===== src/rtl/mips_pkg.sv =====
// Shared types for the MIPS multiply/divide unit: opcode encoding and FSM states.
package mips_pkg;

  typedef enum logic [2:0] {
    OP_MULT  = 3'd0,
    OP_MULTU = 3'd1,
    OP_DIV   = 3'd2,
    OP_DIVU  = 3'd3,
    OP_MTHI  = 3'd4,
    OP_MTLO  = 3'd5,
    OP_NOP6  = 3'd6,
    OP_NOP7  = 3'd7
  } mdu_op_t;

  typedef enum logic [1:0] {
    IDLE = 2'd0,
    RUN  = 2'd1,
    FIN  = 2'd2
  } mdu_state_t;

  // Ops 0..3 are the iterative arithmetic ops; bit 1 selects divide, bit 0 unsigned.
  function automatic logic is_arith(input logic [2:0] op);
    return ~op[2];
  endfunction

endpackage


===== src/rtl/mdu_div_step.sv =====
// One restoring-division step: shift the next dividend bit into the partial
// remainder, subtract the divisor if it fits, and shift the quotient bit in.
module mdu_div_step #(
  parameter int WIDTH = 32
) (
  input  logic [WIDTH-1:0] rem,
  input  logic [WIDTH-1:0] quot,
  input  logic [WIDTH-1:0] divisor,
  output logic [WIDTH-1:0] rem_n,
  output logic [WIDTH-1:0] quot_n
);

  logic [WIDTH:0] trial;
  logic [WIDTH:0] diff;
  logic           ge;

  // Remainder is always below the divisor, so the trial value fits in WIDTH+1
  // bits and the top bit of the difference is a clean borrow flag.
  always_comb begin
    trial  = {rem, quot[WIDTH-1]};
    diff   = trial - {1'b0, divisor};
    ge     = ~diff[WIDTH];
    rem_n  = ge ? diff[WIDTH-1:0] : trial[WIDTH-1:0];
    quot_n = {quot[WIDTH-2:0], ge};
  end

endmodule


===== src/rtl/mult_div_unit.sv =====
// Iterative MIPS multiply/divide unit owning HI/LO.
// Optional feature macro: MDU_SINGLE_CYCLE_MULT_EN makes MULT/MULTU finish in
// one cycle with a combinational multiplier; divides stay iterative.
// HI/LO are written on the edge that enters FIN, so they already hold the new
// result while done is high.
module mult_div_unit
  import mips_pkg::*;
#(
  parameter int WIDTH = 32
) (
  input  logic             clk,
  input  logic             reset,
  input  logic             start,
  input  logic [2:0]       op,
  input  logic [WIDTH-1:0] rs_data,
  input  logic [WIDTH-1:0] rt_data,
  output logic             busy,
  output logic             done,
  output logic [WIDTH-1:0] hi,
  output logic [WIDTH-1:0] lo
);

  localparam int CW = $clog2(WIDTH);

  mdu_state_t state, state_n;

  logic [WIDTH:0]   acc;      // mult: running upper product; div: partial remainder
  logic [WIDTH-1:0] mq;       // mult: multiplier / low product; div: dividend / quotient
  logic [WIDTH-1:0] bop;      // multiplicand or divisor magnitude
  logic [CW-1:0]    cnt;
  logic             div_mode;
  logic             neg_a;    // signed op with negative A: remainder sign
  logic             neg_x;    // signed op with sign(A)^sign(B): product/quotient sign

  logic             sgn;
  logic [WIDTH-1:0] a_abs, b_abs;
  logic             arith, div_zero, fast;
  logic             last;

  logic [WIDTH:0]     mul_sum;
  logic [WIDTH-1:0]   mul_mq_n;
  logic [2*WIDTH-1:0] prod;
  logic [WIDTH-1:0]   div_rem_n, div_quot_n;
  logic [WIDTH-1:0]   res_hi, res_lo;
  logic [2*WIDTH-1:0] fast_prod;

  // Operand magnitudes and request decode at the start edge.
  always_comb begin
    sgn      = ~op[0];
    a_abs    = (sgn && rs_data[WIDTH-1]) ? -rs_data : rs_data;
    b_abs    = (sgn && rt_data[WIDTH-1]) ? -rt_data : rt_data;
    arith    = start && is_arith(op);
    div_zero = arith && op[1] && (rt_data == '0);
    last     = (cnt == CW'(WIDTH-1));
  end

`ifdef MDU_SINGLE_CYCLE_MULT_EN
  // Full-width signed or unsigned product for the single-cycle multiply path.
  always_comb begin
    fast = arith && !op[1];
    if (sgn)
      fast_prod = $signed({{WIDTH{rs_data[WIDTH-1]}}, rs_data}) *
                  $signed({{WIDTH{rt_data[WIDTH-1]}}, rt_data});
    else
      fast_prod = {{WIDTH{1'b0}}, rs_data} * {{WIDTH{1'b0}}, rt_data};
  end
`else
  // Every multiply goes through the shift-add loop.
  always_comb begin
    fast      = 1'b0;
    fast_prod = '0;
  end
`endif

  // Shift-add multiply step: add multiplicand on LSB, shift the pair right.
  always_comb begin
    mul_sum  = mq[0] ? (acc + {1'b0, bop}) : acc;
    mul_mq_n = {mul_sum[0], mq[WIDTH-1:1]};
    prod     = {mul_sum[WIDTH:1], mul_mq_n};
  end

  mdu_div_step #(.WIDTH(WIDTH)) u_div_step (
    .rem     (acc[WIDTH-1:0]),
    .quot    (mq),
    .divisor (bop),
    .rem_n   (div_rem_n),
    .quot_n  (div_quot_n)
  );

  // Sign fix of the final step result before it is committed to HI/LO.
  always_comb begin
    if (div_mode) begin
      res_lo = neg_x ? -div_quot_n : div_quot_n;
      res_hi = neg_a ? -div_rem_n  : div_rem_n;
    end else begin
      {res_hi, res_lo} = neg_x ? -prod : prod;
    end
  end

  // State register.
  always_ff @(posedge clk or posedge reset) begin
    if (reset) state <= IDLE;
    else       state <= state_n;
  end

  // Next-state: divide-by-zero and single-cycle multiply bypass RUN.
  always_comb begin
    state_n = state;
    case (state)
      IDLE:    if (arith) state_n = (div_zero || fast) ? FIN : RUN;
      RUN:     if (last)  state_n = FIN;
      FIN:     state_n = IDLE;
      default: state_n = IDLE;
    endcase
  end

  // Status outputs.
  always_comb begin
    busy = (state == RUN);
    done = (state == FIN);
  end

  // Datapath: operand capture, iteration, and HI/LO writes.
  always_ff @(posedge clk or posedge reset) begin
    if (reset) begin
      acc      <= '0;
      mq       <= '0;
      bop      <= '0;
      cnt      <= '0;
      div_mode <= 1'b0;
      neg_a    <= 1'b0;
      neg_x    <= 1'b0;
      hi       <= '0;
      lo       <= '0;
    end else begin
      case (state)
        IDLE: begin
          if (start && op == OP_MTHI) hi <= rs_data;
          if (start && op == OP_MTLO) lo <= rs_data;
          if (div_zero) begin
            hi <= rs_data;
            lo <= '1;
          end else if (fast) begin
            {hi, lo} <= fast_prod;
          end else if (arith) begin
            acc      <= '0;
            mq       <= a_abs;
            bop      <= b_abs;
            cnt      <= '0;
            div_mode <= op[1];
            neg_a    <= sgn && rs_data[WIDTH-1];
            neg_x    <= sgn && (rs_data[WIDTH-1] ^ rt_data[WIDTH-1]);
          end
        end
        RUN: begin
          cnt <= cnt + 1'b1;
          if (div_mode) begin
            acc <= {1'b0, div_rem_n};
            mq  <= div_quot_n;
          end else begin
            acc <= {1'b0, mul_sum[WIDTH:1]};
            mq  <= mul_mq_n;
          end
          if (last) begin
            hi <= res_hi;
            lo <= res_lo;
          end
        end
        default: ;
      endcase
    end
  end

endmodule


===== config.mk =====
export PLATFORM = ihp-sg13g2
export DESIGN_NAME = mult_div_unit
export DESIGN_NICKNAME = d
export VERILOG_FILES = /design/src/rtl/mips_pkg.sv /design/src/rtl/mdu_div_step.sv /design/src/rtl/mult_div_unit.sv
export SDC_FILE = /design/constraint.sdc
export NUM_CORES = 1
export LEC_CHECK = 0
export BUFFER_PORTS_ARGS = -buffer_cell sg13g2_buf_2
export CORE_MARGIN = 18
export CORE_UTILIZATION = 45
export DETAILED_ROUTE_END_ITERATION = 6
export GPL_ROUTABILITY_DRIVEN = 0
export GPL_TIMING_DRIVEN = 0
export MAX_ROUTING_LAYER = Metal4
export SYNTH_ARGS = -nofsm -noshare
export SYNTH_HDL_FRONTEND = slang
export SYNTH_HIERARCHICAL = 1
export SYNTH_SLANG_ARGS = --single-unit
export TNS_END_PERCENT = 30

===== constraint.sdc =====
create_clock -name clk -period 5 [get_ports clk]
set_input_delay 0.5 -clock clk [delete_from_list [all_inputs] [get_ports clk]]
set_output_delay 0.5 -clock clk [all_outputs]
set_load 0.02 [all_outputs]

Yosys cells after proc, flatten, opt, wreduce, memory -nomap -nowiden
Cells that the tools add are included.
Storage, ports and cells
  bits in registers: 171
  output and inout port bits: 66
  logic and storage cells: 81
Operators by class
  add/subtract/negate cells: 8
  equal/unequal tests: 10
  muxes and demuxes: 32
  bitwise gates (word level): 5
  reductions and logical operators: 16
Operators by type and width (count)
  $mux 32: 17
  $pmux 32 s2: 3
  $neg 32->32: 4
  $mux 33: 3
  $pmux 33 s2: 1
  $mux 64: 1
  $neg 64->64: 1
  $add 33x32->33: 1
  $sub 33x32->33: 1
  $logic_not 32->1: 1
  $reduce_and 3->1: 4
  $mux 5: 2
  $pmux 5 s2: 1
  $logic_and 1x1->1: 8
  $eq 3x3->1 const B: 2
  $mux 2: 3
  $ne 3x3->1 const B: 2
  $add 5x1->5 const B: 1
  $eq 5x5->1 const B: 1
  $ne 2x2->1 const B: 2
  $not 1->1: 4
  $pmux 2 s2: 1
  $eq 2x1->1 const B: 1
  $eq 2x2->1 const B: 1
  other kinds (5): 5

Logic depth before layout (Yosys ltp)
  depth in word-level cells: 7
  mapped depth: 36
  gate-level depth less buffers: 29

Hierarchy
The synthesis kept the hierarchy.
Modules (own cells, without submodules)
  mult_div_unit: instances 1, cells an instance 2209, area an instance 28213.9 um^2, sequential area each 8328.1 um^2
  mdu_div_step: instances 1, cells an instance 881, area an instance 8748.5 um^2, sequential area each 0.0 um^2

Least setup slack after synthesis
Ideal clock, no wire load.
  path type: register to register
  start: register bop[0]
  end: register lo[31]
  setup time: 0.138 ns
  arrival: 4.396 ns
  setup slack: 0.466 ns
  cell stages (with the launch flop): 37
  buffers on the path: 7
  cells stage by stage: dfrbpq_1 -> nor2b_2 -> buf_8 -> a221oi_1 -> a22oi_1 -> a221oi_1 -> or4_1 -> buf_4 -> a21o_2 -> a221oi_1 -> or3_2 -> a21oi_2 -> nor2_2 -> buf_2 -> a21oi_1 -> xnor2_1 -> buf_1 -> buf_1 -> nor3_1 -> nand4_1 -> nor3_1 -> nor2b_2 -> nand3b_1 -> or2_1 -> or2_1 -> buf_2 -> nor3_1 -> nor2b_1 -> buf_2 -> nand3b_1 -> nor3_1 -> nand2b_1 -> nor2_1 -> mux2_1 -> a21oi_1 -> or2_1 -> a221oi_1
Between the ends
  longest elaborated chain between the ends: 7
  elaborated cells on any way between the ends: 11
Ends and longest elaborated chain
  start: declaration: line mult_div_unit.sv:29  | logic [WIDTH-1:0] bop;
  start signal: assignment: line mult_div_unit.sv:148  | bop <= b_abs;
  $sub 33x32->33: line mdu_div_step.sv:21  | diff = trial - {1'b0, divisor};
  $not 1->1: line mdu_div_step.sv:22  | ge = ~diff[WIDTH];
  via u_div_step.ge: line mdu_div_step.sv:15  | logic ge;
  $neg 32->32: line mult_div_unit.sv:93  | res_lo = neg_x ? -div_quot_n : div_quot_n;
  $mux 32: line mult_div_unit.sv:93
  $mux 32: line mult_div_unit.sv:92  | if (div_mode) begin
  $mux 32: line mult_div_unit.sv:164  | if (last) begin
  $pmux 32 s2: line mult_div_unit.sv:136  | case (state)
  end signal: assignment: line mult_div_unit.sv:139  | if (start && op == OP_MTLO) lo <= rs_data;
  end signal: assignment: line mult_div_unit.sv:144  | {hi, lo} <= fast_prod;
  end signal: assignment: line mult_div_unit.sv:166  | lo <= res_lo;
  end: declaration: line mult_div_unit.sv:20  | output logic [WIDTH-1:0] lo
The timed path passes the listed nets, and every way through them passes these cells. The select of a mux whose other input is x is not followed.
A chain may end at the register's enable or synchronous reset.

Final worst setup path
  start: register acc[1]
  end: register hi[18]
Between the ends
  longest elaborated chain between the ends: 7
  elaborated cells on any way between the ends: 11
Ends and longest elaborated chain
  start: declaration: line mult_div_unit.sv:27  | logic [WIDTH:0] acc;
  start signal: assignment: line mult_div_unit.sv:158  | acc <= {1'b0, div_rem_n};
  start signal: assignment: line mult_div_unit.sv:161  | acc <= {1'b0, mul_sum[WIDTH:1]};
  $sub 33x32->33: line mdu_div_step.sv:21
  $mux 32: line mdu_div_step.sv:23  | rem_n = ge ? diff[WIDTH-1:0] : trial[WIDTH-1:0];
  via div_rem_n[1]: line mult_div_unit.sv:43  | logic [WIDTH-1:0] div_rem_n, div_quot_n;
  $neg 32->32: line mult_div_unit.sv:94  | res_hi = neg_a ? -div_rem_n : div_rem_n;
  $mux 32: line mult_div_unit.sv:94
  $mux 32: line mult_div_unit.sv:92
  $mux 32: line mult_div_unit.sv:164
  $pmux 32 s2: line mult_div_unit.sv:136
  end signal: assignment: line mult_div_unit.sv:138  | if (start && op == OP_MTHI) hi <= rs_data;
  end signal: assignment: line mult_div_unit.sv:141  | hi <= rs_data;
  end signal: assignment: line mult_div_unit.sv:165  | hi <= res_hi;
  end: declaration: line mult_div_unit.sv:19  | output logic [WIDTH-1:0] hi,
The timed path passes the listed nets, and every way through them passes these cells. The select of a mux whose other input is x is not followed.

==> qor.txt <==
failing checks = fanout limit, setup timing
clock skew = 0.0396 ns
clock tree buffer depth = 3
Worst setup EP type = flop
Fmax = 194 MHz
placed cell count = 3437
area leader, netlist = dfrbpq_1
Worst-path clk slew = 0.02 ns
Avg WL per Cell = 35.2 µm
crit share post-route = 103%
Avg Inst Size Synth = 12.0 µm²
grt ovf = 0
depth of the CTS H-tree = 5
HP Class = reg -> reg
Worst slew margin = 79.4%
# IOs = 136
max-fanout violation count = 1
Startpoint Class = flop
CTS Buf Count = 49
Crit Path Max Fanout = 8
clock sinks = 170
highest-delay cell along the critical path = or4_1
Mapped Area = 0.0370 mm²
number of port buffers = 118
most used cell, CP = buf_1
sequential area share after synthesis = 22.5%
Worst-Skew Late Latency = 0.33 ns
most common cell in the netlist = nand2_1
Ant. Diodes = 0
Post-Route WL = 128000 µm
Detail Placement HPWL = 104000 µm
number of global-route vias before repair = 24300
syn_nets = 3160
largest net degree at the start of global routing = 17
Fin. Hold Viols = 0
max-slew violations = 0
Synth Flop Type = dfrbpq_1
total number of vias = 25900
Final WS setup = -0.153 ns
die width = 323 µm
Final Non-Filler Cells = 3634
TritonRoute pass-1 iters = 5
synth top area cells = dfrbpq_1 (23%), o21ai_1 (7.0%), nand2_1 (6.9%)
Initial Utilization = 45.6%
Post-CTS Hold Buffers = 0
clk root buf = buf_16
Cell Rows = 75
Remaining DRCs = 0
Seq cells post-synth = 170
Post-DP Area = 0.0397 mm²
Data required, critical path = 5.21 ns
final core utilization = 53.8%
fin crit period = 5.15 ns
top post-synthesis cells by count = nand2_1 (350), buf_1 (304), o21ai_1 (287), nor2_1 (255), a21oi_1 (197)
fraction of layout cells with a size suffix above 1 = 11.8%
Die Area = 0.104 mm²
Layout Nets = 3696
Crit Path Class = reg -> reg
MaxCap Viol Count = 0
CP arrival = 5.36 ns
Yosys cell types = 42
ANT nets after route = 0
final setup fails = 6
Synth top area share = 22.5%
TAP cells = 0
Area growth, synth to finish = 18.0%
Post-Synthesis Cells = 3090
fin area = 0.0436 mm²
worst-margin pin slew = 0.516 ns
DR vias/cell = 7.13
die span in y = 323 µm
gr usage total = 21.7%
CTS tree = done
Ys Warns = 4
status = complete, but fails checks
core area = 0.0811 mm²
antenna violations before repair = 0
RSZ-0062 raised after global routing = yes
Crit path largest cell delay = 0.27 ns
first-pass GRT wire length = 185000 µm
1st-iter DRT viols = 2786
cells in the final DEF, fill, tap and decap left out, types with 29 or more instances in the layout:
cell / synthesis / layout
buf_8: 26 / 29
or2_1: 45 / 44
xnor2_1: 160 / 160
nand4_1: 89 / 89
nor4_1: 71 / 67
buf_2: 75 / 209
o21ai_1: 287 / 287
a221oi_1: 73 / 73
dfrbpq_1: 170 / 159
nor2b_1: 59 / 56
and2_1: 29 / 29
nand3_1: 136 / 136
inv_1: 127 / 132
nor3_1: 102 / 89
a21oi_1: 197 / 178
nand2_1: 350 / 345
nand2b_1: 101 / 100
nor2_1: 255 / 253
a22oi_1: 63 / 63
mux2_1: 89 / 88
buf_4: 20 / 35
buf_1: 304 / 634
a21o_1: 52 / 52
buf_16: 0 / 52
xor2_1: 88 / 88
state kept, by name, indices dropped and copies added, names as in the netlist, 2 cells and up:
signal	cells
hi	32
acc	32
state	2
mq	32
bop	32
cnt	5
lo	32
what timing repair did:
| action | in CTS | in global routing |
|---|---|---|
| endpoints found under the setup margin | 30 | 22 |
| setup buffers | 120 | 52 |
| pin swaps | 21 | 55 |
| gates cloned | 0 | 0 |
| resized for setup | 36 | 76 |
metal layers:
metal	wire, µm	up-vias	part of all wire, %	GRT usage (%)
Metal1	-	11800	-	-
Metal4	15400	0	12	1.86
Metal2	50100	12100	39	33.9
Metal5	0	-	0	-
Metal3	62500	2061	49	27.7
layout make-up:
type / count / area, µm²
flip-flops and latches: 170 / 8350
plain buffers: 416 / 3790
repair buffers: 494 / 4040
clock buffers: 49 / 2220
multi-input cells: 2364 / 24400
fillers: 4835 / 37500
inverters: 131 / 737
clock inverters: 10 / 54.4
logic make-up (layout without fill, tap and decap cells):
family                    after synthesis  after routing  synth area share (%)
xor gates and xnor gates              248            248                  9.74
muxes                                  90             90                  4.47
DFF                                   170            170                  22.5
buffers and inverters                 556           1100                  12.2
and+or+nand+nor                      1350           1350                  32.5
AOI/OAI and AO/OA                     676            676                  18.5
path summary, 6_finish.rpt:
| check | from | to | slack [ns] | cells past startpoint |
|---|---|---|---|---|
| worst min register to register | hi[4] | hi[4] | 0.30 | 2 |
| max in group asynchronous | reset | mq[30] | 3.23 | 6 |
| worst min-delay path | hi[4] | hi[4] | 0.30 | 2 |
| min in group asynchronous | reset | acc[22] | 0.59 | 2 |
| worst max register to register | acc[1] | hi[18] | -0.15 | 44 |
| worst max-delay path | acc[1] | hi[18] | -0.15 | 44 |
worst max-delay path: cells and delay by family, from the launching register on:
| kind | cells | cell delay [ns] |
|---|---|---|
| buffers and inverters | 23 | 1.87 |
| AOI/OAI and AO/OA | 9 | 1.11 |
| muxes | 1 | 0.13 |
| xor gates and xnor gates | 1 | 0.12 |
| DFF | 1 | 0.19 |
| and+or+nand+nor | 10 | 1.62 |
stage by stage:
| step | setup TNS (ns) | hold WS, ns | setup WS (ns) |
|---|---|---|---|
| 2_1_floorplan | 0 | 0.271 | 0.466 |
| 3_3_place_gp | -8.41 | 0.287 | -0.853 |
| 3_5_place_dp | -14.55 | 0.278 | -1.03 |
| 4_1_cts | 0 | 0.298 | 0.00238 |
| 5_1_grt | -2.09 | 0.316 | -0.238 |
| 6_report | -0.276 | 0.300 | -0.153 |
Power is not shown: default switching activity piles up to over one toggle a cycle in this logic, so the estimate is an artifact.
